===== config.mk =====
export PLATFORM = asap7
export DESIGN_NAME = uart_tx_serializer
export DESIGN_NICKNAME = d
export VERILOG_FILES = /design/src/rtl/uart_tx_serializer_pkg.sv /design/src/rtl/uart_tx_fifo.sv /design/src/rtl/uart_tx_serializer.sv
export SDC_FILE = /design/constraint.sdc
export NUM_CORES = 1
export LEC_CHECK = 0
export ABC_AREA = 1
export BUFFER_PORTS_ARGS = -buffer_cell BUFx2_ASAP7_75t_R
export CAP_MARGIN = 0
export CORE_MARGIN = 0.75
export CORE_UTILIZATION = 30
export CORNER = WC
export CTS_CLUSTER_DIAMETER = 10
export DETAILED_ROUTE_END_ITERATION = 16
export GPL_TIMING_DRIVEN = 1
export PLACE_DENSITY = 0.56
export SLEW_MARGIN = 40
export SYNTH_ARGS = -nofsm -noshare
export SYNTH_HDL_FRONTEND = slang
export SYNTH_HIERARCHICAL = 1
export SYNTH_MINIMUM_KEEP_SIZE = 0
export SYNTH_SLANG_ARGS = --single-unit

===== constraint.sdc =====
# times in ps, capacitances in fF
create_clock -name baud_clk -period 660 [get_ports baud_clk]
set_input_delay 33 -clock baud_clk [delete_from_list [all_inputs] [get_ports baud_clk]]
set_output_delay 33 -clock baud_clk [all_outputs]
set_load 1 [all_outputs]

===== src/rtl/uart_tx_serializer_pkg.sv =====
`default_nettype none
// ============================================================================
// Module   : uart_tx_serializer_pkg
// Purpose  : Shared UART definitions: FSM state codes, parity codes and
//            the data-length clamp helper.
// Revision : 1.0  initial release
// ============================================================================
package uart_tx_serializer_pkg;

    // Serializer FSM state codes (3-bit)
    typedef enum logic [2:0] {
        S_IDLE   = 3'd0,
        S_START  = 3'd1,
        S_DATA   = 3'd2,
        S_PARITY = 3'd3,
        S_STOP1  = 3'd4,
        S_STOP2  = 3'd5,
        S_BREAK  = 3'd6
    } tx_state_t;

    // Parity selection codes
    typedef enum logic [1:0] {
        PAR_NONE = 2'b00,
        PAR_ODD  = 2'b01,
        PAR_EVEN = 2'b10,
        PAR_MARK = 2'b11
    } parity_t;

    localparam logic [3:0] c_min_data_len = 4'd5;

    // Force the requested length into the legal window [5, max_len]
    function automatic logic [3:0] clamp_len(input logic [3:0] len,
                                             input logic [3:0] max_len);
        logic [3:0] res;
        res = len;
        if (len < c_min_data_len) begin
            res = c_min_data_len;
        end else if (len > max_len) begin
            res = max_len;
        end
        return res;
    endfunction

endpackage
`default_nettype wire


===== src/rtl/uart_tx_fifo.sv =====
`default_nettype none
// ============================================================================
// Module   : uart_tx_fifo
// Purpose  : Synchronous first-word-fall-through word buffer with occupancy
//            count and a registered overflow pulse on dropped writes.
// Revision : 1.0  initial release
// ============================================================================
module uart_tx_fifo #(
    parameter int DATA_W     = 9,
    parameter int FIFO_DEPTH = 4
) (
    input  logic                              clk,
    input  logic                              rst_n,
    input  logic                              wr_en,
    input  logic [DATA_W-1:0]                 wr_data,
    input  logic                              rd_en,
    output logic [DATA_W-1:0]                 rd_data,
    output logic                              full,
    output logic                              empty,
    output logic [$clog2(FIFO_DEPTH):0]       count,
    output logic                              overflow
);

    localparam int FIFO_AW = $clog2(FIFO_DEPTH);
    localparam logic [FIFO_AW:0] c_depth = (FIFO_AW+1)'(FIFO_DEPTH);

    logic [DATA_W-1:0]  r_mem [FIFO_DEPTH];
    logic [FIFO_AW-1:0] r_wr_ptr;
    logic [FIFO_AW-1:0] r_rd_ptr;
    logic [FIFO_AW:0]   r_count;
    logic               r_overflow;
    logic               w_push;
    logic               w_pop;

    // Fullness comes from the registered count, so a same-cycle pop never
    // makes room for a write.
    assign full     = (r_count == c_depth);
    assign empty    = (r_count == '0);
    assign w_push   = wr_en && !full;
    assign w_pop    = rd_en && !empty;
    assign rd_data  = r_mem[r_rd_ptr];
    assign count    = r_count;
    assign overflow = r_overflow;

    // Storage array; contents need no reset because the pointers gate them
    always_ff @(posedge clk) begin
        if (w_push) begin
            r_mem[r_wr_ptr] <= wr_data;
        end
    end

    // Pointer, occupancy and overflow bookkeeping
    always_ff @(posedge clk) begin
        if (!rst_n) begin
            r_wr_ptr   <= '0;
            r_rd_ptr   <= '0;
            r_count    <= '0;
            r_overflow <= 1'b0;
        end else begin
            if (w_push) begin
                r_wr_ptr <= r_wr_ptr + 1'b1;
            end
            if (w_pop) begin
                r_rd_ptr <= r_rd_ptr + 1'b1;
            end
            case ({w_push, w_pop})
                2'b10:   r_count <= r_count + 1'b1;
                2'b01:   r_count <= r_count - 1'b1;
                default: r_count <= r_count;
            endcase
            r_overflow <= wr_en && full;
        end
    end

endmodule
`default_nettype wire


===== src/rtl/uart_tx_serializer.sv =====
`default_nettype none
// ============================================================================
// Module   : uart_tx_serializer
// Purpose  : UART transmit serializer. Buffers words in uart_tx_fifo and
//            emits back-to-back frames (start, 5..DATA_W data bits LSB first,
//            optional parity, 1 or 2 stop bits), one bit per baud_clk edge.
// Options  : TX_BREAK_EN - adds send_break input for line-break generation.
// Revision : 1.0  initial release
// ============================================================================
module uart_tx_serializer
    import uart_tx_serializer_pkg::*;
#(
    parameter  int DATA_W     = 9,
    parameter  int FIFO_DEPTH = 4,
    localparam int FIFO_AW    = $clog2(FIFO_DEPTH)
) (
    input  logic               baud_clk,
    input  logic               arst_n,
    input  logic               wr_en,
    input  logic [DATA_W-1:0]  wr_data,
    output logic               wr_ready,
    input  logic [3:0]         data_len,
    input  logic [1:0]         parity_type,
    input  logic               stop_bits,
`ifdef TX_BREAK_EN
    input  logic               send_break,
`endif
    output logic               tx,
    output logic               tx_active,
    output logic               tx_done,
    output logic [FIFO_AW:0]   fifo_count,
    output logic               overflow
);

    tx_state_t         r_state;
    tx_state_t         w_state_nxt;
    logic [DATA_W-1:0] r_shift;
    logic [3:0]        r_len;
    logic [3:0]        r_bit_cnt;
    parity_t           r_par;
    logic              r_stop2;
    logic              r_par_acc;
    logic              r_tx;
    logic              r_tx_active;
    logic              r_tx_done;

    logic              w_tx_nxt;
    logic              w_active_nxt;
    logic              w_done_nxt;
    logic              w_pop;
    logic              w_last_stop;
    logic              w_break_req;
    logic [DATA_W-1:0] w_rd_data;
    logic              w_full;
    logic              w_empty;

`ifdef TX_BREAK_EN
    assign w_break_req = send_break;
`else
    assign w_break_req = 1'b0;
`endif

    uart_tx_fifo #(
        .DATA_W     (DATA_W),
        .FIFO_DEPTH (FIFO_DEPTH)
    ) u_fifo (
        .clk      (baud_clk),
        .rst_n    (arst_n),
        .wr_en    (wr_en),
        .wr_data  (wr_data),
        .rd_en    (w_pop),
        .rd_data  (w_rd_data),
        .full     (w_full),
        .empty    (w_empty),
        .count    (fifo_count),
        .overflow (overflow)
    );

    assign wr_ready  = !w_full;
    assign tx        = r_tx;
    assign tx_active = r_tx_active;
    assign tx_done   = r_tx_done;

    // FSM state register
    always_ff @(posedge baud_clk) begin
        if (!arst_n) begin
            r_state <= S_IDLE;
        end else begin
            r_state <= w_state_nxt;
        end
    end

    // Next state plus the line value for the bit this state represents;
    // the line value is registered, so tx trails the state by one edge.
    always_comb begin
        w_state_nxt  = r_state;
        w_tx_nxt     = 1'b1;
        w_active_nxt = 1'b0;
        w_done_nxt   = 1'b0;
        w_pop        = 1'b0;
        w_last_stop  = (r_state == S_STOP2) || ((r_state == S_STOP1) && !r_stop2);
        case (r_state)
            S_IDLE: begin
                if (w_break_req) begin
                    w_state_nxt = S_BREAK;
                end else if (!w_empty) begin
                    w_pop       = 1'b1;
                    w_state_nxt = S_START;
                end
            end
            S_BREAK: begin
                w_tx_nxt = 1'b0;
                if (!w_break_req) begin
                    w_state_nxt = S_IDLE;
                end
            end
            S_START: begin
                w_tx_nxt     = 1'b0;
                w_active_nxt = 1'b1;
                w_state_nxt  = S_DATA;
            end
            S_DATA: begin
                w_tx_nxt     = r_shift[0];
                w_active_nxt = 1'b1;
                if (r_bit_cnt == r_len - 4'd1) begin
                    w_state_nxt = (r_par != PAR_NONE) ? S_PARITY : S_STOP1;
                end
            end
            S_PARITY: begin
                w_active_nxt = 1'b1;
                w_state_nxt  = S_STOP1;
                case (r_par)
                    PAR_EVEN: w_tx_nxt = r_par_acc;
                    PAR_ODD:  w_tx_nxt = ~r_par_acc;
                    default:  w_tx_nxt = 1'b1;
                endcase
            end
            S_STOP1, S_STOP2: begin
                w_active_nxt = 1'b1;
                if (w_last_stop) begin
                    w_done_nxt = 1'b1;
                    if (!w_empty) begin
                        w_pop       = 1'b1;
                        w_state_nxt = S_START;
                    end else begin
                        w_state_nxt = S_IDLE;
                    end
                end else begin
                    w_state_nxt = S_STOP2;
                end
            end
            default: begin
                w_state_nxt = S_IDLE;
            end
        endcase
    end

    // Output registers, frame config latch at pop, and data shifter
    always_ff @(posedge baud_clk) begin
        if (!arst_n) begin
            r_tx        <= 1'b1;
            r_tx_active <= 1'b0;
            r_tx_done   <= 1'b0;
            r_shift     <= '0;
            r_len       <= c_min_data_len;
            r_bit_cnt   <= '0;
            r_par       <= PAR_NONE;
            r_stop2     <= 1'b0;
            r_par_acc   <= 1'b0;
        end else begin
            r_tx        <= w_tx_nxt;
            r_tx_active <= w_active_nxt;
            r_tx_done   <= w_done_nxt;
            if (w_pop) begin
                r_shift   <= w_rd_data;
                r_len     <= clamp_len(data_len, 4'(DATA_W));
                r_par     <= parity_t'(parity_type);
                r_stop2   <= stop_bits;
                r_par_acc <= 1'b0;
            end else if (r_state == S_DATA) begin
                r_shift   <= r_shift >> 1;
                r_bit_cnt <= r_bit_cnt + 4'd1;
                r_par_acc <= r_par_acc ^ r_shift[0];
            end
            if (r_state == S_START) begin
                r_bit_cnt <= '0;
            end
        end
    end

endmodule
`default_nettype wire


===== asap7_excerpts/config.mk =====
# From asap7/config.mk (excerpt)
# The design's config.mk overrides what is set with ?=.
export DONT_USE_CELLS          = *x1p*_ASAP7* *xp*_ASAP7*
export DONT_USE_CELLS          += SDF* ICG*
export IO_PLACER_H             ?= M4
export IO_PLACER_V             ?= M5
export MIN_ROUTING_LAYER       ?= M2
export MIN_CLK_ROUTING_LAYER   ?= M4
export MAX_ROUTING_LAYER       ?= M7

===== asap7_excerpts/tech.lef =====
# From asap7/lef/asap7_tech_1x_201209.lef (excerpt)
LAYER M1
  TYPE ROUTING ;
  DIRECTION VERTICAL ;
  PITCH 0.036 ;
  WIDTH 0.018 ;
END M1
LAYER M2
  TYPE ROUTING ;
  DIRECTION HORIZONTAL ;
  WIDTH 0.018 ;
  PITCH 0.045 0.036 ;
END M2
LAYER M3
  TYPE ROUTING ;
  DIRECTION VERTICAL ;
  PITCH 0.036 ;
  WIDTH 0.018 ;
END M3
LAYER M4
  TYPE ROUTING ;
  DIRECTION HORIZONTAL ;
  PITCH 0.048 ;
  WIDTH 0.024 ;
END M4
LAYER M5
  TYPE ROUTING ;
  DIRECTION VERTICAL ;
  PITCH 0.048 ;
  WIDTH 0.024 ;
END M5
LAYER M6
  TYPE ROUTING ;
  DIRECTION HORIZONTAL ;
  PITCH 0.064 ;
  WIDTH 0.032 ;
END M6
LAYER M7
  TYPE ROUTING ;
  DIRECTION VERTICAL ;
  PITCH 0.064 ;
  WIDTH 0.032 ;
  TYPE ROUTING ;
  DIRECTION VERTICAL ;
END M7
# From asap7/lef/asap7sc7p5t_28_R_1x_220121a.lef (excerpt)
SITE asap7sc7p5t
  CLASS CORE ;
  SIZE 0.054 BY 0.270 ;
END asap7sc7p5t

===== asap7_excerpts/setRC.tcl =====
# From asap7/setRC.tcl (excerpt)
# Resistance in kohm and capacitance in fF, per um of wire. Final timing uses extracted values instead.
set_layer_rc -layer M2 -resistance 4.62311E-02 -capacitance 1.84542E-01
set_layer_rc -layer M3 -resistance 3.63251E-02 -capacitance 1.53955E-01
set_layer_rc -layer M4 -resistance 2.03083E-02 -capacitance 1.89434E-01
set_layer_rc -layer M5 -resistance 1.93005E-02 -capacitance 1.71593E-01
set_layer_rc -layer M6 -resistance 1.18619E-02 -capacitance 1.76146E-01
set_layer_rc -layer M7 -resistance 1.25311E-02 -capacitance 1.47030E-01
set_wire_rc -signal -resistance 3.23151E-02 -capacitance 1.73323E-01
set_wire_rc -clock -resistance 5.13971E-02 -capacitance 1.44549E-01

===== asap7_excerpts/cells.lib =====
/* Excerpt of the cell library that the flow read, with its values unchanged. Cells: for some kinds
   of gate, the type with the most total area after synthesis of run 1. Some cells of the worst
   setup path after layout of run 1 are included. Some of that path's arcs have their delay table,
   in full. All files have the units and conditions of the first. Everything else is left out. */
/* asap7/lib/NLDM/asap7sc7p5t_AO_RVT_SS_nldm_211120.lib.gz */
library (asap7sc7p5t_AO_RVT_SS_nldm_211120) {
  delay_model : table_lookup;
  capacitive_load_unit (1,ff);
  leakage_power_unit : "1pW";
  time_unit : "1ps";
  voltage_unit : "1V";
  input_threshold_pct_fall : 50;
  input_threshold_pct_rise : 50;
  nom_temperature : 100;
  nom_voltage : 0.63;
  output_threshold_pct_fall : 50;
  output_threshold_pct_rise : 50;
  slew_lower_threshold_pct_fall : 10;
  slew_lower_threshold_pct_rise : 10;
  slew_upper_threshold_pct_fall : 90;
  slew_upper_threshold_pct_rise : 90;
  operating_conditions (PVT_0P63V_100C) {
    process : 1;
    temperature : 100;
    voltage : 0.63;
  }
  cell (AOI21x1_ASAP7_75t_R) {
    area : 0.11664;
    leakage_power () {
      value : 1808.77;
    }
    pin (Y) {
      direction : output;
      function : "(!A1 * !B) + (!A2 * !B)";
    }
    pin (A1) {
      direction : input;
      capacitance : 1.02945;
      rise_capacitance : 1.02081;
      fall_capacitance : 1.02945;
    }
    pin (A2) {
      direction : input;
      capacitance : 0.885352;
      rise_capacitance : 0.885352;
      fall_capacitance : 0.883103;
    }
    pin (B) {
      direction : input;
      capacitance : 1.06635;
      rise_capacitance : 1.06635;
      fall_capacitance : 1.06424;
    }
  }
}
/* asap7/lib/NLDM/asap7sc7p5t_OA_RVT_SS_nldm_211120.lib.gz */
library (asap7sc7p5t_OA_RVT_SS_nldm_211120) {
  cell (OAI21x1_ASAP7_75t_R) {
    area : 0.11664;
    leakage_power () {
      value : 1909.21;
    }
    pin (Y) {
      direction : output;
      function : "(!A1 * !A2) + (!B)";
    }
    pin (A1) {
      direction : input;
      capacitance : 1.02824;
      rise_capacitance : 1.02824;
      fall_capacitance : 1.01848;
    }
    pin (A2) {
      direction : input;
      capacitance : 0.874367;
      rise_capacitance : 0.874367;
      fall_capacitance : 0.872499;
    }
    pin (B) {
      direction : input;
      capacitance : 1.16756;
      rise_capacitance : 1.16664;
      fall_capacitance : 1.16756;
    }
  }
}
/* asap7/lib/NLDM/asap7sc7p5t_SEQ_RVT_SS_nldm_220123.lib */
library (asap7sc7p5t_SEQ_RVT_SS_nldm_220123) {
  cell (DFFHQNx1_ASAP7_75t_R) {
    area : 0.2916;
    leakage_power () {
      value : 3148.24;
    }
    pin (QN) {
      direction : output;
      function : "IQN";
    }
    pin (CLK) {
      direction : input;
      capacitance : 0.446638;
      rise_capacitance : 0.446567;
      fall_capacitance : 0.446638;
    }
    pin (D) {
      direction : input;
      capacitance : 0.524726;
      rise_capacitance : 0.524726;
      fall_capacitance : 0.518657;
    }
    ff (IQN,IQNN) {
      clocked_on : "CLK";
      next_state : "!D";
    }
  }
}
/* asap7/lib/NLDM/asap7sc7p5t_SIMPLE_RVT_SS_nldm_211120.lib.gz */
library (asap7sc7p5t_SIMPLE_RVT_SS_nldm_211120) {
  lu_table_template (delay_template_7x7_x1) {
    variable_1 : input_net_transition;
    variable_2 : total_output_net_capacitance;
  }
  cell (NAND2x1_ASAP7_75t_R) {
    area : 0.08748;
    leakage_power () {
      value : 1019.9;
    }
    pin (Y) {
      direction : output;
      function : "(!A) + (!B)";
    }
    pin (A) {
      direction : input;
      capacitance : 0.924899;
      rise_capacitance : 0.924899;
      fall_capacitance : 0.89242;
    }
    pin (B) {
      direction : input;
      capacitance : 0.924444;
      rise_capacitance : 0.924352;
      fall_capacitance : 0.924444;
    }
  }
  cell (NAND2x2_ASAP7_75t_R) {
    area : 0.1458;
    pin (Y) {
      direction : output;
      function : "(!A) + (!B)";
      timing () {
        related_pin : "B";
        timing_sense : negative_unate;
        timing_type : combinational;
        cell_rise (delay_template_7x7_x1) {
          index_1 ("5, 10, 20, 40, 80, 160, 320");
          index_2 ("1.44, 2.88, 5.76, 11.52, 23.04, 46.08, 92.16");
          values ( \
            "12.5531, 17.464, 26.9056, 45.491, 82.4488, 156.264, 303.832", \
            "14.2328, 19.1879, 28.5666, 47.2106, 84.1938, 158.037, 305.62", \
            "17.7064, 22.496, 32.0957, 50.7864, 87.796, 161.614, 309.143", \
            "23.2688, 29.5775, 39.4848, 58.0699, 95.0399, 168.9, 316.62", \
            "31.0298, 39.5017, 52.8463, 73.075, 109.878, 183.916, 331.318", \
            "41.5587, 53.3511, 71.7059, 99.4374, 140.659, 214.052, 361.348", \
            "56.8336, 72.1431, 97.1598, 135.037, 192.07, 276.073, 422.826" \
          );
        }
      }
    }
    pin (A) {
      direction : input;
      capacitance : 1.79122;
      rise_capacitance : 1.79122;
      fall_capacitance : 1.73033;
    }
    pin (B) {
      direction : input;
      capacitance : 1.91095;
      rise_capacitance : 1.91095;
      fall_capacitance : 1.90864;
    }
  }
  cell (NOR2x1_ASAP7_75t_R) {
    area : 0.08748;
    pin (Y) {
      direction : output;
      function : "(!A * !B)";
      timing () {
        related_pin : "A";
        timing_sense : negative_unate;
        timing_type : combinational;
        cell_rise (delay_template_7x7_x1) {
          index_1 ("5, 10, 20, 40, 80, 160, 320");
          index_2 ("0.72, 1.44, 2.88, 5.76, 11.52, 23.04, 46.08");
          values ( \
            "13.9447, 18.5948, 27.7935, 46.1048, 82.6606, 155.765, 301.882", \
            "15.5768, 20.2614, 29.4979, 47.8339, 84.4189, 157.523, 303.64", \
            "18.4022, 23.1218, 32.4145, 50.7577, 87.365, 160.451, 306.575", \
            "22.2957, 27.9085, 37.6717, 56.067, 92.5607, 165.852, 312.005", \
            "26.8562, 33.9783, 45.6601, 66.0198, 102.768, 176.001, 321.897", \
            "31.4828, 40.9986, 56.349, 81.5461, 122.905, 196.282, 341.894", \
            "34.6355, 47.5962, 68.7047, 101.421, 152.659, 235.855, 382.04" \
          );
        }
      }
    }
    pin (A) {
      direction : input;
      capacitance : 0.940205;
      rise_capacitance : 0.913092;
      fall_capacitance : 0.940205;
    }
    pin (B) {
      direction : input;
      capacitance : 0.955654;
      rise_capacitance : 0.955654;
      fall_capacitance : 0.953931;
    }
  }
}

; Cells and area after synthesis of run 1, for the excerpt's cell types
[synth_cells_by_type]
columns = cell, count, area_um2
row1 = DFFHQNx1, 73, 21.287
row2 = AOI21x1, 43, 5.016
row3 = NAND2x1, 43, 3.762
row4 = OAI21x1, 32, 3.732
row5 = NOR2x1, 38, 3.324
row6 = NAND2x2, 2, 0.292
row7 = other types (21), 177, 16.913
row8 = all cells, 408, 54.325

; Slew, load and delay along the final worst setup path of run 1
; Extracted parasitics: loads include the wires, and delays are computed at the effective capacitance, not at the whole load.
[layout_path_start]
path_type = register to register
launch_clk_at_ps = 92.8
[layout_arcs]
columns = cell, arc, edge_in_out, input_wire_delay_ps, input_slew_ps, fanout, load_fF, cell_delay_ps
row1 = DFFHQNx1, CLK -> QN, rise -> fall, 0.0, 35.0, 7, 7.47, 128.9
row2 = NAND2x2, B -> Y, fall -> rise, 0.4, 101.0, 4, 4.19, 49.7
row3 = NOR2x1, B -> Y, rise -> fall, 0.3, 58.8, 3, 2.20, 35.2
row4 = INVx1, A -> Y, fall -> rise, 0.1, 38.8, 1, 1.25, 24.7
row5 = OAI21x1, B -> Y, rise -> fall, 0.1, 28.7, 2, 1.73, 23.6
row6 = INVx2, A -> Y, fall -> rise, 0.1, 28.3, 13, 13.78, 56.5
row7 = OAI21x1, B -> Y, rise -> fall, 0.7, 106.1, 6, 4.91, 60.5
row8 = NAND2x1, A -> Y, fall -> rise, 0.3, 74.1, 2, 2.13, 48.0
row9 = OAI21x1, A2 -> Y, rise -> fall, 0.2, 54.0, 2, 1.57, 25.8
row10 = AND2x2, B -> Y, fall -> fall, 0.1, 28.5, 1, 1.02, 35.4
row11 = NOR2x1, A -> Y, fall -> rise, 0.1, 13.9, 1, 0.66, 16.2
[layout_capture]
arrival_time_ps = 599.7
t_required_ps = 736.1
path_slack_ps = 136.3

==> results of run 1 <==
## final cells by class
class / instances / area share
Clock buffer: 10 / 0.0221
Clock inverter: 4 / 0.00522
Inverter: 43 / 0.0315
Multi-Input combinational cell: 270 / 0.459
Sequential cell: 73 / 0.346
Tap cell: 98 / 0.0465
Timing Repair Buffer: 73 / 0.0899
## critical path, stage by stage, from the launching register on
cell and delay [ps]:
DFFHQNx1 129, NAND2x2 50, NOR2x1 35, INVx1 25
OAI21x1 24, INVx2 57, OAI21x1 60, NAND2x1 48
OAI21x1 26, AND2x2 35, NOR2x1 16
## worst min-delay path by stage
stage                start                           end  slack, ps  cells after the start
2_1_floorplan        wr_en    u_fifo/overflow$_SDFF_PN0_         37                      1
3_3_place_gp         wr_en    u_fifo/overflow$_SDFF_PN0_         71                      2
3_5_place_dp         wr_en    u_fifo/overflow$_SDFF_PN0_         72                      2
4_1_cts         wr_data[7]  u_fifo/r_mem[3][7]$_DFFE_PP_          1                      4
5_1_grt        data_len[0]         r_len[0]$_SDFFE_PN1P_        0.1                      4
6_report       data_len[3]         r_len[3]$_SDFFE_PN0P_          4                      4
## cell families after synthesis
| group | Yosys count |
|---|---|
| simple gates | 132 |
| compound gates | 131 |
| flops | 73 |
| buf+inv | 65 |
| xor+xnor | 7 |
## layer usage
| metal | track usage | vias up |
|---|---|---|
| M1 | - | 1454 |
| M2 | 0.113 | 1826 |
| M3 | 0.0998 | 94 |
| M4 | 0.0198 | 24 |
| M5 | 0.0143 | 0 |
| M6 | 0 | 0 |
| M7 | 0 | - |
## synthesized netlist by cell type
cell	number	share of area
AND2x2	13	0.021
AND2x4	1	0.0027
AND3x1	9	0.014
AND4x2	1	0.0021
AO21x1	42	0.068
AOI211x1	2	0.0064
AOI21x1	43	0.092
BUFx12f	4	0.019
BUFx2	9	0.012
BUFx3	2	0.0032
BUFx6f	7	0.019
DFFHQNx1	73	0.39
INVx1	40	0.032
INVx2	2	0.0021
INVx3	1	0.0013
NAND2x1	43	0.069
NAND2x2	2	0.0054
NAND3x1	15	0.044
NOR2x1	38	0.061
NOR2x2	3	0.0081
OA211x2	3	0.0064
OA21x2	9	0.017
OAI21x1	32	0.069
OR3x1	6	0.0097
OR4x1	1	0.0019
XNOR2x2	3	0.0089
XOR2x2	4	0.012
## sequential cells by signal, indices dropped and copies added, names as in the netlist, named ones only
register and flops:
r_bit_cnt 4, r_len 4, r_par 2, r_par_acc 1, r_shift 9, r_state 3, r_stop2 1, tx 1
tx_active 1, tx_done 1, u_fifo/count 3, u_fifo/overflow 1, u_fifo/r_mem 36, u_fifo/r_rd_ptr 2, u_fifo/r_wr_ptr 2
## where the power goes
| part | switching (mW) | internal, mW |
|---|---|---|
| clock | 0.0368 | 0.0333 |
| sequential | 0.0268 | 0.164 |
| combinational | 0.104 | 0.0808 |
| total | 0.168 | 0.278 |
## stage by stage
step | hold WS [ps] | total power, mW | utilization
after floorplan | 36.9 | 0.359 | -
after global placement | 71.0 | 0.370 | 0.319
after detailed placement | 72.3 | 0.373 | 0.320
after CTS | 1.09 | 0.442 | 0.340
after global routing | 0.149 | 0.465 | 0.346
final | 3.79 | 0.447 | 0.346
## what timing repair did
item | 4_1_cts | 5_1_grt
endpoints found under the hold margin | 46 | 12
hold buffers | 25 | 8
resized for setup | 0 | 0
setup buffers | 0 | 0
==> qor.yml, run 1 <==
ys_types: 27
rsz0062_at_grt: "false"
io_buffer_count: 26
multi_input_area_um2: 28.2
cts-root-buf: "BUFx4"
wl_um: 872
ir_drop_mv: 2.08
r2r-end: "u_fifo/count[2]$_SDFFE_PN0P_"
startpoint: "u_fifo/count[0]$_SDFFE_PN0P_"
slew_headroom: 0.511
yosys_warnings: 33
cts.clk_slew.worst_paths_ps: 35
p_per_area_nw_per_um2: 7270
tns_ps: 0
worstHoldPathType: "primary input to flip-flop"
wl_m3_um: 425
finalClockSkew_ps: 5.99
die_area_um2: 224
pre_cts_ws_ps: 133
drive_gt1_frac: 0.273
postSynthAreaPerCell_um2: 0.133
avgViaCountPerCell: 5.95
wl_m4_um: 47
grt_max_degree: 22
die_y_um: 15.0
syn_nets: 427
drtIter0Drc: 48
synthAdderAreaFrac: 0
grt_use_total: 0.0507
critPathKind: "flip-flop to flip-flop"
dr_total_vias: 3398
netlist_instances: 408
initial_core_util: 0.305
regArea_um2: 21.3
r2r_cells: 10
clock_sinks: 73
p_leak_nw: 694
top_layer: "M5"
status: "completed"
clock_latency_ps: 93
endpoint_kind: "flip-flop"
num_antenna_cells: 0
seq_area_frac_synth: 0.392
grt_pass1_wl_um: 1480
synth_compound_area_frac: 0.258
wl_m2_um: 381
reg2reg_from: "u_fifo/count[0]$_SDFFE_PN0P_"
fmax_ghz: 1.91
dp_hpwl_um: 626
globalRouteOverflowTotal: 0
arrival_ps: 600
drv_cap: 0
grt_pass1_vias: 3312
drc: 0
numCtsBuffers: 9
critPathMaxFanout: 13
setup_slack_ps: 136
crit_path_start_kind: "flip-flop"
final_common_cell: "DFFHQNx1"
fin_crit_ps: 524
layout.cells.non_filler: 571
place_congestion: 0.536
row_count: 49
final_cell_mix: "73 x DFFHQNx1, 67 x BUFx2, 43 x NAND2x1, 43 x AOI21x1, 42 x AO21x1"
final_max_slew_viol_count: 0
clock_path_buffers: 2
placed_area_um2: 56.9
finalHoldViolCount: 0
fp.dieW_um: 15.0
synth_area_um2: 54.3
fin_crit_sh: 0.793
ant_nets: 0
post_drt_wl_per_cell_um: 1.53
ys_ff_latch: 73
dp.cells: 520
design.core.area_um2: 178
syn_to_final_growth_pct: 13.2
setup_viol: 0
synth_comb_area_leader: "compound AO/OA/AOI/OAI gates"
cp-endpoint: "u_fifo/count[2]$_SDFFE_PN0P_"
ff2ff_setup_slack_ps: 136
fin_nets: 489
synthSimpleGateAreaFrac: 0.240
cts_max_level: 3
final_area_um2: 61.5
cts_tree: "done"
worst_pin_slew_ps: 157
fillers: 844
drtPass1Iterations: 2
ioPinCount: 27
cp.required_ps: 736
synth_xor_area_frac: 0.0207
Power figures use the tool's default switching activity.
==> run 2: changes to the inputs <==
- PLACE_DENSITY: 0.56 -> 0.58
- clock period: 660 -> 470 ps (I/O delays scaled with it)
==> run 2 against run 1 <==
Final area is 1.6% higher; global-route usage about the same; utilization is 0.55 points higher; count of clock-buffer cells in the layout grew 5; combinational power increased by 44%; via count grew 0.94%; register-to-register slack lost 120 ps; die area stayed put.
==> qor.yml, run 2 (same netlist as run 1, synthesis figures left out) <==
status: "completed"  # unchanged
power_switching_share: 0.359  # was 0.376
dp_hpwl_um: 628  # was 626 µm
grt_use_total: 0.0512  # was 0.0507
final_area_um2: 62.5  # was 61.5 µm²
drtPass1Iterations: 2  # unchanged
numCtsBuffers: 9  # unchanged
fin_crit_sh: 0.965  # was 0.793
reg2reg_from: "r_state[2]$_SDFFE_PN0P_"  # was u_fifo/count[0]$_SDFFE_PN0P_
top_layer: "M5"  # unchanged
critPathKind: "flip-flop to flip-flop"  # unchanged
final_max_slew_viol_count: 0  # unchanged
cts_setup_buffers: 0  # unchanged
initial_core_util: 0.305  # unchanged
globalRouteOverflowTotal: 0  # unchanged
setup_viol: 0  # unchanged
clock_path_buffers: 2  # unchanged
ioPinCount: 27  # unchanged
drc: 0  # unchanged
slew_headroom: 0.637  # was 0.511
p_per_area_nw_per_um2: 10500  # was 7270 nW/µm²
cts.clk_slew.worst_paths_ps: 35  # about the same
finalHoldViolCount: 0  # unchanged
grt_pass1_vias: 3498  # was 3312
rsz0062_at_grt: "false"  # unchanged
clock_sinks: 73  # unchanged
wl_m2_um: 362  # was 381 µm
io_buffer_count: 26  # unchanged
cp.required_ps: 536  # was 736 ps
setup_slack_ps: 16.3  # was 136 ps
fp.dieW_um: 15.0  # unchanged
finalClockSkew_ps: 6.88  # was 5.99 ps
drive_gt1_frac: 0.285  # was 0.273
ir_drop_mv: 3.21  # was 2.08 mV
place_congestion: 0.495  # was 0.536
worstHoldPathType: "primary input to flip-flop"  # unchanged
drv_cap: 0  # unchanged
wl_m3_um: 455  # was 425 µm
post_drt_wl_per_cell_um: 1.52  # was 1.53 µm
design.core.area_um2: 178  # unchanged
tns_ps: 0  # unchanged
row_count: 49  # unchanged
crit_path_start_kind: "flip-flop"  # unchanged
worst_pin_slew_ps: 116  # was 157 ps
arrival_ps: 520  # was 600 ps
reg.largest.list: "u_fifo/r_mem (36), r_shift (9)"  # unchanged
final_common_cell: "DFFHQNx1"  # unchanged
r2r_cells: 8  # was 10
r2r-end: "r_len[0]$_SDFFE_PN1P_"  # was u_fifo/count[2]$_SDFFE_PN0P_
top_register: "u_fifo/r_mem"  # unchanged
grt_pass1_wl_um: 1520  # was 1480 µm
cts-root-buf: "BUFx4"  # unchanged
layout.cells.non_filler: 576  # was 571
ff2ff_setup_slack_ps: 16  # was 136 ps
die_y_um: 15.0  # unchanged
pre_cts_ws_ps: 21.8  # was 133 ps
hold_depth: 4  # unchanged
cts_resized: 0  # unchanged
dr_total_vias: 3430  # was 3398
clock_latency_ps: 93  # about the same
worstHoldEndpoint: "r_len[2]$_SDFFE_PN1P_"  # was r_len[3]$_SDFFE_PN0P_
dp.cells: 525  # was 520
grt_max_degree: 22  # unchanged
whs_ps: 3.55  # was 3.79 ps
fin_util: 0.351  # was 0.346
hold_start: "arst_n"  # was data_len[3]
die_area_um2: 224  # unchanged
p_comb_frac: 0.406  # was 0.415
cts_tree: "done"  # unchanged
p_leak_nw: 714  # was 694 nW
wl_um: 878  # was 872 µm
wl_m4_um: 42  # was 47 µm
fin_nets: 492  # was 489
syn_to_final_growth_pct: 15.0  # was 13.2%
cts_max_level: 3  # unchanged
endpoint_kind: "flip-flop"  # unchanged
power.total_mw: 0.657  # was 0.447 mW
final_cell_mix: "73 x DFFHQNx1, 71 x BUFx2, 43 x NAND2x1, 43 x AOI21x1, 42 x AO21x1"  # was 73 x DFFHQNx1, 67 x BUFx2, 43 x NAND2x1, 43 x AOI21x1, 42 x AO21x1
fmax_ghz: 2.20  # was 1.91 GHz
power.share.sequential: 0.402  # was 0.428
num_antenna_cells: 0  # unchanged
drtIter0Drc: 72  # was 48
internal_power_mw: 0.420  # was 0.278 mW
pwr-share-clk: 0.192  # was 0.157
placed_area_um2: 57.4  # was 56.9 µm²
ant_nets: 0  # unchanged
cts_hold_buf: 33  # was 25
largest_reg_flops: 36  # unchanged
fin_crit_ps: 454  # was 524 ps
switching_power_mw: 0.236  # was 0.168 mW
avgViaCountPerCell: 5.95  # about the same
critPathMaxFanout: 11  # was 13
-- run 2: cell count changes in the layout (fill, tap and decap cells not counted), sizes merged --
cell	before	now
BUF	83	91
INV	47	44
-- run 2: metal layers --
layer | up-vias | global-route usage
M1 | 1462 | -
M2 | 1860 | 0.107
M3 | 84 | 0.110
M4 | 24 | 0.0181
M5 | 0 | 0.0123
M6 | 0 | 0
M7 | - | 0
-- run 2: critical path, stage by stage (launching register included) --
cell,delay [ps]
DFFHQNx1,112
INVx1,39
OA211x2,67
OAI21x1,27
BUFx2,55
BUFx6f,42
BUFx6f,37
NAND2x1,19
NAND3x1,26
-- run 2: power groups by stage --
stage | sequential, mW | clock (mW) | combinational (mW)
floorplan | 0.267 | 0 | 0.237
global placement | 0.270 | 0 | 0.254
detailed placement | 0.271 | 0 | 0.257
CTS | 0.265 | 0.128 | 0.262
global route | 0.267 | 0.132 | 0.283
finish | 0.264 | 0.126 | 0.267
-- run 2: worst max path at each step --
stage	from	end	slack, ps	cells past startpoint
2_1_floorplan	r_state[2]$_SDFFE_PN0P_	u_fifo/count[1]$_SDFFE_PN0P_	-4	9
3_3_place_gp	r_state[2]$_SDFFE_PN0P_	r_len[3]$_SDFFE_PN0P_	38	6
3_5_place_dp	r_state[2]$_SDFFE_PN0P_	r_len[2]$_SDFFE_PN1P_	22	7
4_1_cts	r_state[2]$_SDFFE_PN0P_	r_len[2]$_SDFFE_PN1P_	16	7
5_1_grt	r_state[2]$_SDFFE_PN0P_	r_len[0]$_SDFFE_PN1P_	5	8
6_report	r_state[2]$_SDFFE_PN0P_	r_len[0]$_SDFFE_PN1P_	16	8
-- run 2: cell type report --
| class | instances | area, µm² |
|---|---|---|
| clock buffer | 15 | 2.26 |
| sequential | 73 | 21.3 |
| multi-input combinational | 270 | 28.2 |
| timing repair buffer | 76 | 5.79 |
| tap | 98 | 2.86 |
| fill | 871 | 115 |
| clock inverter | 1 | 0.102 |
| inverter | 43 | 1.97 |
==> run 3: changes to the inputs <==
- ABC_AREA: 1 -> default
- CORE_UTILIZATION: 30 -> 35
- PLACE_DENSITY: 0.58 -> 0.64
==> run 3 against run 2 <==
Clock skew shrank 0.29 ps; sequential cell count unchanged; clock power decreased by 27%; worst hold slack worse by 1.9 ps; synthesized cell count is 3.9% higher; register-to-register slack improved by 24 ps; count of clock-buffer cells in the layout fell by 3; largest cell class unchanged.
==> qor.yml, run 3 <==
status: "completed"  # unchanged
ioPinCount: 27  # unchanged
switching_power_mw: 0.183  # was 0.236 mW
p_per_area_nw_per_um2: 9440  # was 10500 nW/µm²
postSynthAreaPerCell_um2: 0.126  # was 0.133 µm²
placed_area_um2: 55.4  # was 57.4 µm²
wl_m4_um: 66  # was 42 µm
clock_sinks: 73  # unchanged
arrival_ps: 504  # was 520 ps
p_leak_nw: 697  # was 714 nW
synthArstFlopShare: 0  # unchanged
syn_to_final_growth_pct: 10.5  # was 15.0%
num_antenna_cells: 0  # unchanged
io_buffer_count: 26  # unchanged
power_switching_share: 0.327  # was 0.359
slew_headroom: 0.496  # was 0.637
seq_area_frac_synth: 0.398  # was 0.392
design.core.area_um2: 150  # was 178 µm²
drv_cap: 0  # unchanged
cts-root-buf: "BUFx4"  # unchanged
clock_latency_ps: 94  # was 93 ps
initial_core_util: 0.358  # was 0.305
largest_reg_flops: 36  # unchanged
timing.critical_path.slowest_stage_cell: "DFFHQNx1"  # unchanged
final_cell_mix: "72 x BUFx2, 72 x DFFHQNx1, 57 x INVx1, 50 x AO21x1, 38 x AND3x1"  # was 73 x DFFHQNx1, 71 x BUFx2, 43 x NAND2x1, 43 x AOI21x1, 42 x AO21x1
drtIter0Drc: 91  # was 72
grt_pass1_vias: 3321  # was 3498
clock_path_buffers: 2  # unchanged
netlist_instances: 424  # was 408
synth_common_cells: "73 x DFFHQNx1, 60 x INVx1, 50 x AO21x1"  # was 73 x DFFHQNx1, 43 x AOI21x1, 43 x NAND2x1
reg.largest.list: "u_fifo/r_mem (36), r_shift (9)"  # unchanged
finalHoldViolCount: 0  # unchanged
crit_chain: "AND3x1, INVx3, OA211x2, BUFx2, AO21x1, NOR2x1, OA21x2"  # was INVx1, OA211x2, OAI21x1, BUFx2, BUFx6f, BUFx6f, NAND2x1, NAND3x1
die_y_um: 13.9  # was 15.0 µm
fin_crit_sh: 0.914  # was 0.965
cts_hold_buf: 26  # was 33
post_drt_wl_per_cell_um: 1.59  # was 1.52 µm
cts_resized: 0  # unchanged
die_area_um2: 192  # was 224 µm²
rsz0062_at_grt: "false"  # unchanged
grt_max_degree: 37  # was 22
cts_tree: "done"  # unchanged
fin_crit_ps: 430  # was 454 ps
setup_slack_ps: 40.3  # was 16.3 ps
finalClockSkew_ps: 6.59  # was 6.88 ps
wl_um: 905  # was 878 µm
grt_use_total: 0.0603  # was 0.0512
wl_m3_um: 424  # was 455 µm
ys_ff_latch: 73  # unchanged
synthFlopType: "DFFHQNx1"  # unchanged
endpoint_kind: "flip-flop"  # unchanged
yosys_warnings: 33  # unchanged
dr_total_vias: 3619  # was 3430
critPathKind: "flip-flop to flip-flop"  # unchanged
cts_max_level: 3  # unchanged
p_comb_frac: 0.389  # was 0.406
drc: 0  # unchanged
pwr-share-clk: 0.166  # was 0.192
internal_power_mw: 0.374  # was 0.420 mW
netlist.area_leader.share: 0.398  # was 0.392
pre_cts_ws_ps: 45.1  # was 21.8 ps
avgViaCountPerCell: 6.36  # was 5.95
numCtsBuffers: 9  # unchanged
fillers: 708  # was 871
worst_pin_slew_ps: 161  # was 116 ps
fmax_ghz: 2.33  # was 2.20 GHz
drtPass1Iterations: 4  # was 2
critPathMaxStageDelay_ps: 85  # was 112 ps
yosysMostFrequentCell: "DFFHQNx1"  # unchanged
fp.dieW_um: 13.9  # was 15.0 µm
power.total_mw: 0.558  # was 0.657 mW
synth_area_leaders: "DFFHQNx1 40%, AO21x1 8.2%, AND3x1 6.2%"  # was DFFHQNx1 39%, AOI21x1 9.2%, NAND2x1 6.9%
fin_nets: 493  # was 492
dp_hpwl_um: 616  # was 628 µm
ir_drop_mv: 2.15  # was 3.21 mV
ys_types: 32  # was 27
worstHoldPathType: "primary input to flip-flop"  # unchanged
yosys.area.top_type: "DFFHQNx1"  # unchanged
wl_m2_um: 394  # was 362 µm
critPathMaxFanout: 14  # was 11
drive_gt1_frac: 0.363  # was 0.285
top_register: "u_fifo/r_mem"  # unchanged
power.share.sequential: 0.445  # was 0.402
syn_nets: 443  # was 427
setup_viol: 0  # unchanged
grt_pass1_wl_um: 1500  # was 1520 µm
regArea_um2: 21.3  # about the same
place_congestion: 0.512  # was 0.495
cp.required_ps: 545  # was 536 ps
cts.clk_slew.worst_paths_ps: 36  # was 35 ps
cts_setup_buffers: 0  # unchanged
final_area_um2: 59.1  # was 62.5 µm²
multi_input_area_um2: 25.5  # was 28.2 µm²
ant_nets: 0  # unchanged
globalRouteOverflowTotal: 0  # unchanged
row_count: 45  # was 49
final_max_slew_viol_count: 0  # unchanged
crit_path_start_kind: "flip-flop"  # unchanged
synth_area_um2: 53.5  # was 54.3 µm²
run 3: cell count changes after synthesis, sizes merged, moves of 11 or more:
cell,change
AOI21,-40
AND3,+30
OAI21,-25
OA211,+23
INV,+19
NAND3,-15
OA21,+15
NAND2,-14
NOR2,-11
run 3: cell type report:
cell class	instances	area share
Clock buffer	12	0.0215
Clock inverter	4	0.00543
Inverter	62	0.0489
Multi-Input combinational cell	257	0.431
Sequential cell	73	0.361
Tap cell	90	0.0444
Timing Repair Buffer	71	0.0879
run 3: layer usage:
layer / global-route usage / share of wire / vias to the layer above
M2: 0.143 / 0.44 / 1925
M5: 0.0185 / 0.021 / 0
M6: 0 / 0 / 0
M3: 0.112 / 0.47 / 169
M1: - / - / 1501
M4: 0.0210 / 0.073 / 24
M7: 0 / 0 / -
run 3: critical path, delay by kind of cell, from the launching register on:
kind / cells / cell delay [ps]
and+or+nand+nor: 2 / 80
AOI/OAI and AO/OA: 3 / 174
DFF: 1 / 85
buffers and inverters: 2 / 70
run 3: cell families (layout without fill, tap and decap cells):
group,Yosys count,after routing,share of synthesized area
AOI/OAI and AO/OA,120,120,0.229
and+or+nand+nor,127,127,0.217
buffers and inverters,94,149,0.125
xor gates and xnor gates,10,10,0.0300
DFF,73,73,0.398
run 3: path summary, 6_finish.rpt:
check / startpoint / depth (start not counted) / endpoint / slack [ps]
hold reg to reg: u_fifo/r_rd_ptr[0]$_SDFFE_PN0P_ / 2 / flip-flop / 96
setup / recovery: u_fifo/count[1]$_SDFFE_PN0P_ / 7 / r_shift[1]$_SDFFE_PN0P_ / 40
hold / removal: data_len[0] / 3 / r_len[0]$_SDFFE_PN1P_ / 2
setup reg to reg: u_fifo/count[1]$_SDFFE_PN0P_ / 7 / r_shift[1]$_SDFFE_PN0P_ / 40
run 3: power by group through the flow:
stage	clock network (mW)	registers [mW]	logic (mW)
6_report	0.0926	0.248	0.217
5_1_grt	0.0985	0.251	0.230
4_1_cts	0.0936	0.248	0.217
3_5_place_dp	0	0.254	0.213
3_3_place_gp	0	0.254	0.211
2_1_floorplan	0	0.250	0.209
run 3: stage by stage:
step	hold WS, ps	utilization	cells	TNS, ps
6_report	1.66	0.395	569	0
5_1_grt	1.03	0.395	569	0
4_1_cts	0.0616	0.393	566	0
3_5_place_dp	69.5	0.370	524	0
3_3_place_gp	69.4	0.370	524	0
2_1_floorplan	26.4	-	424	-104
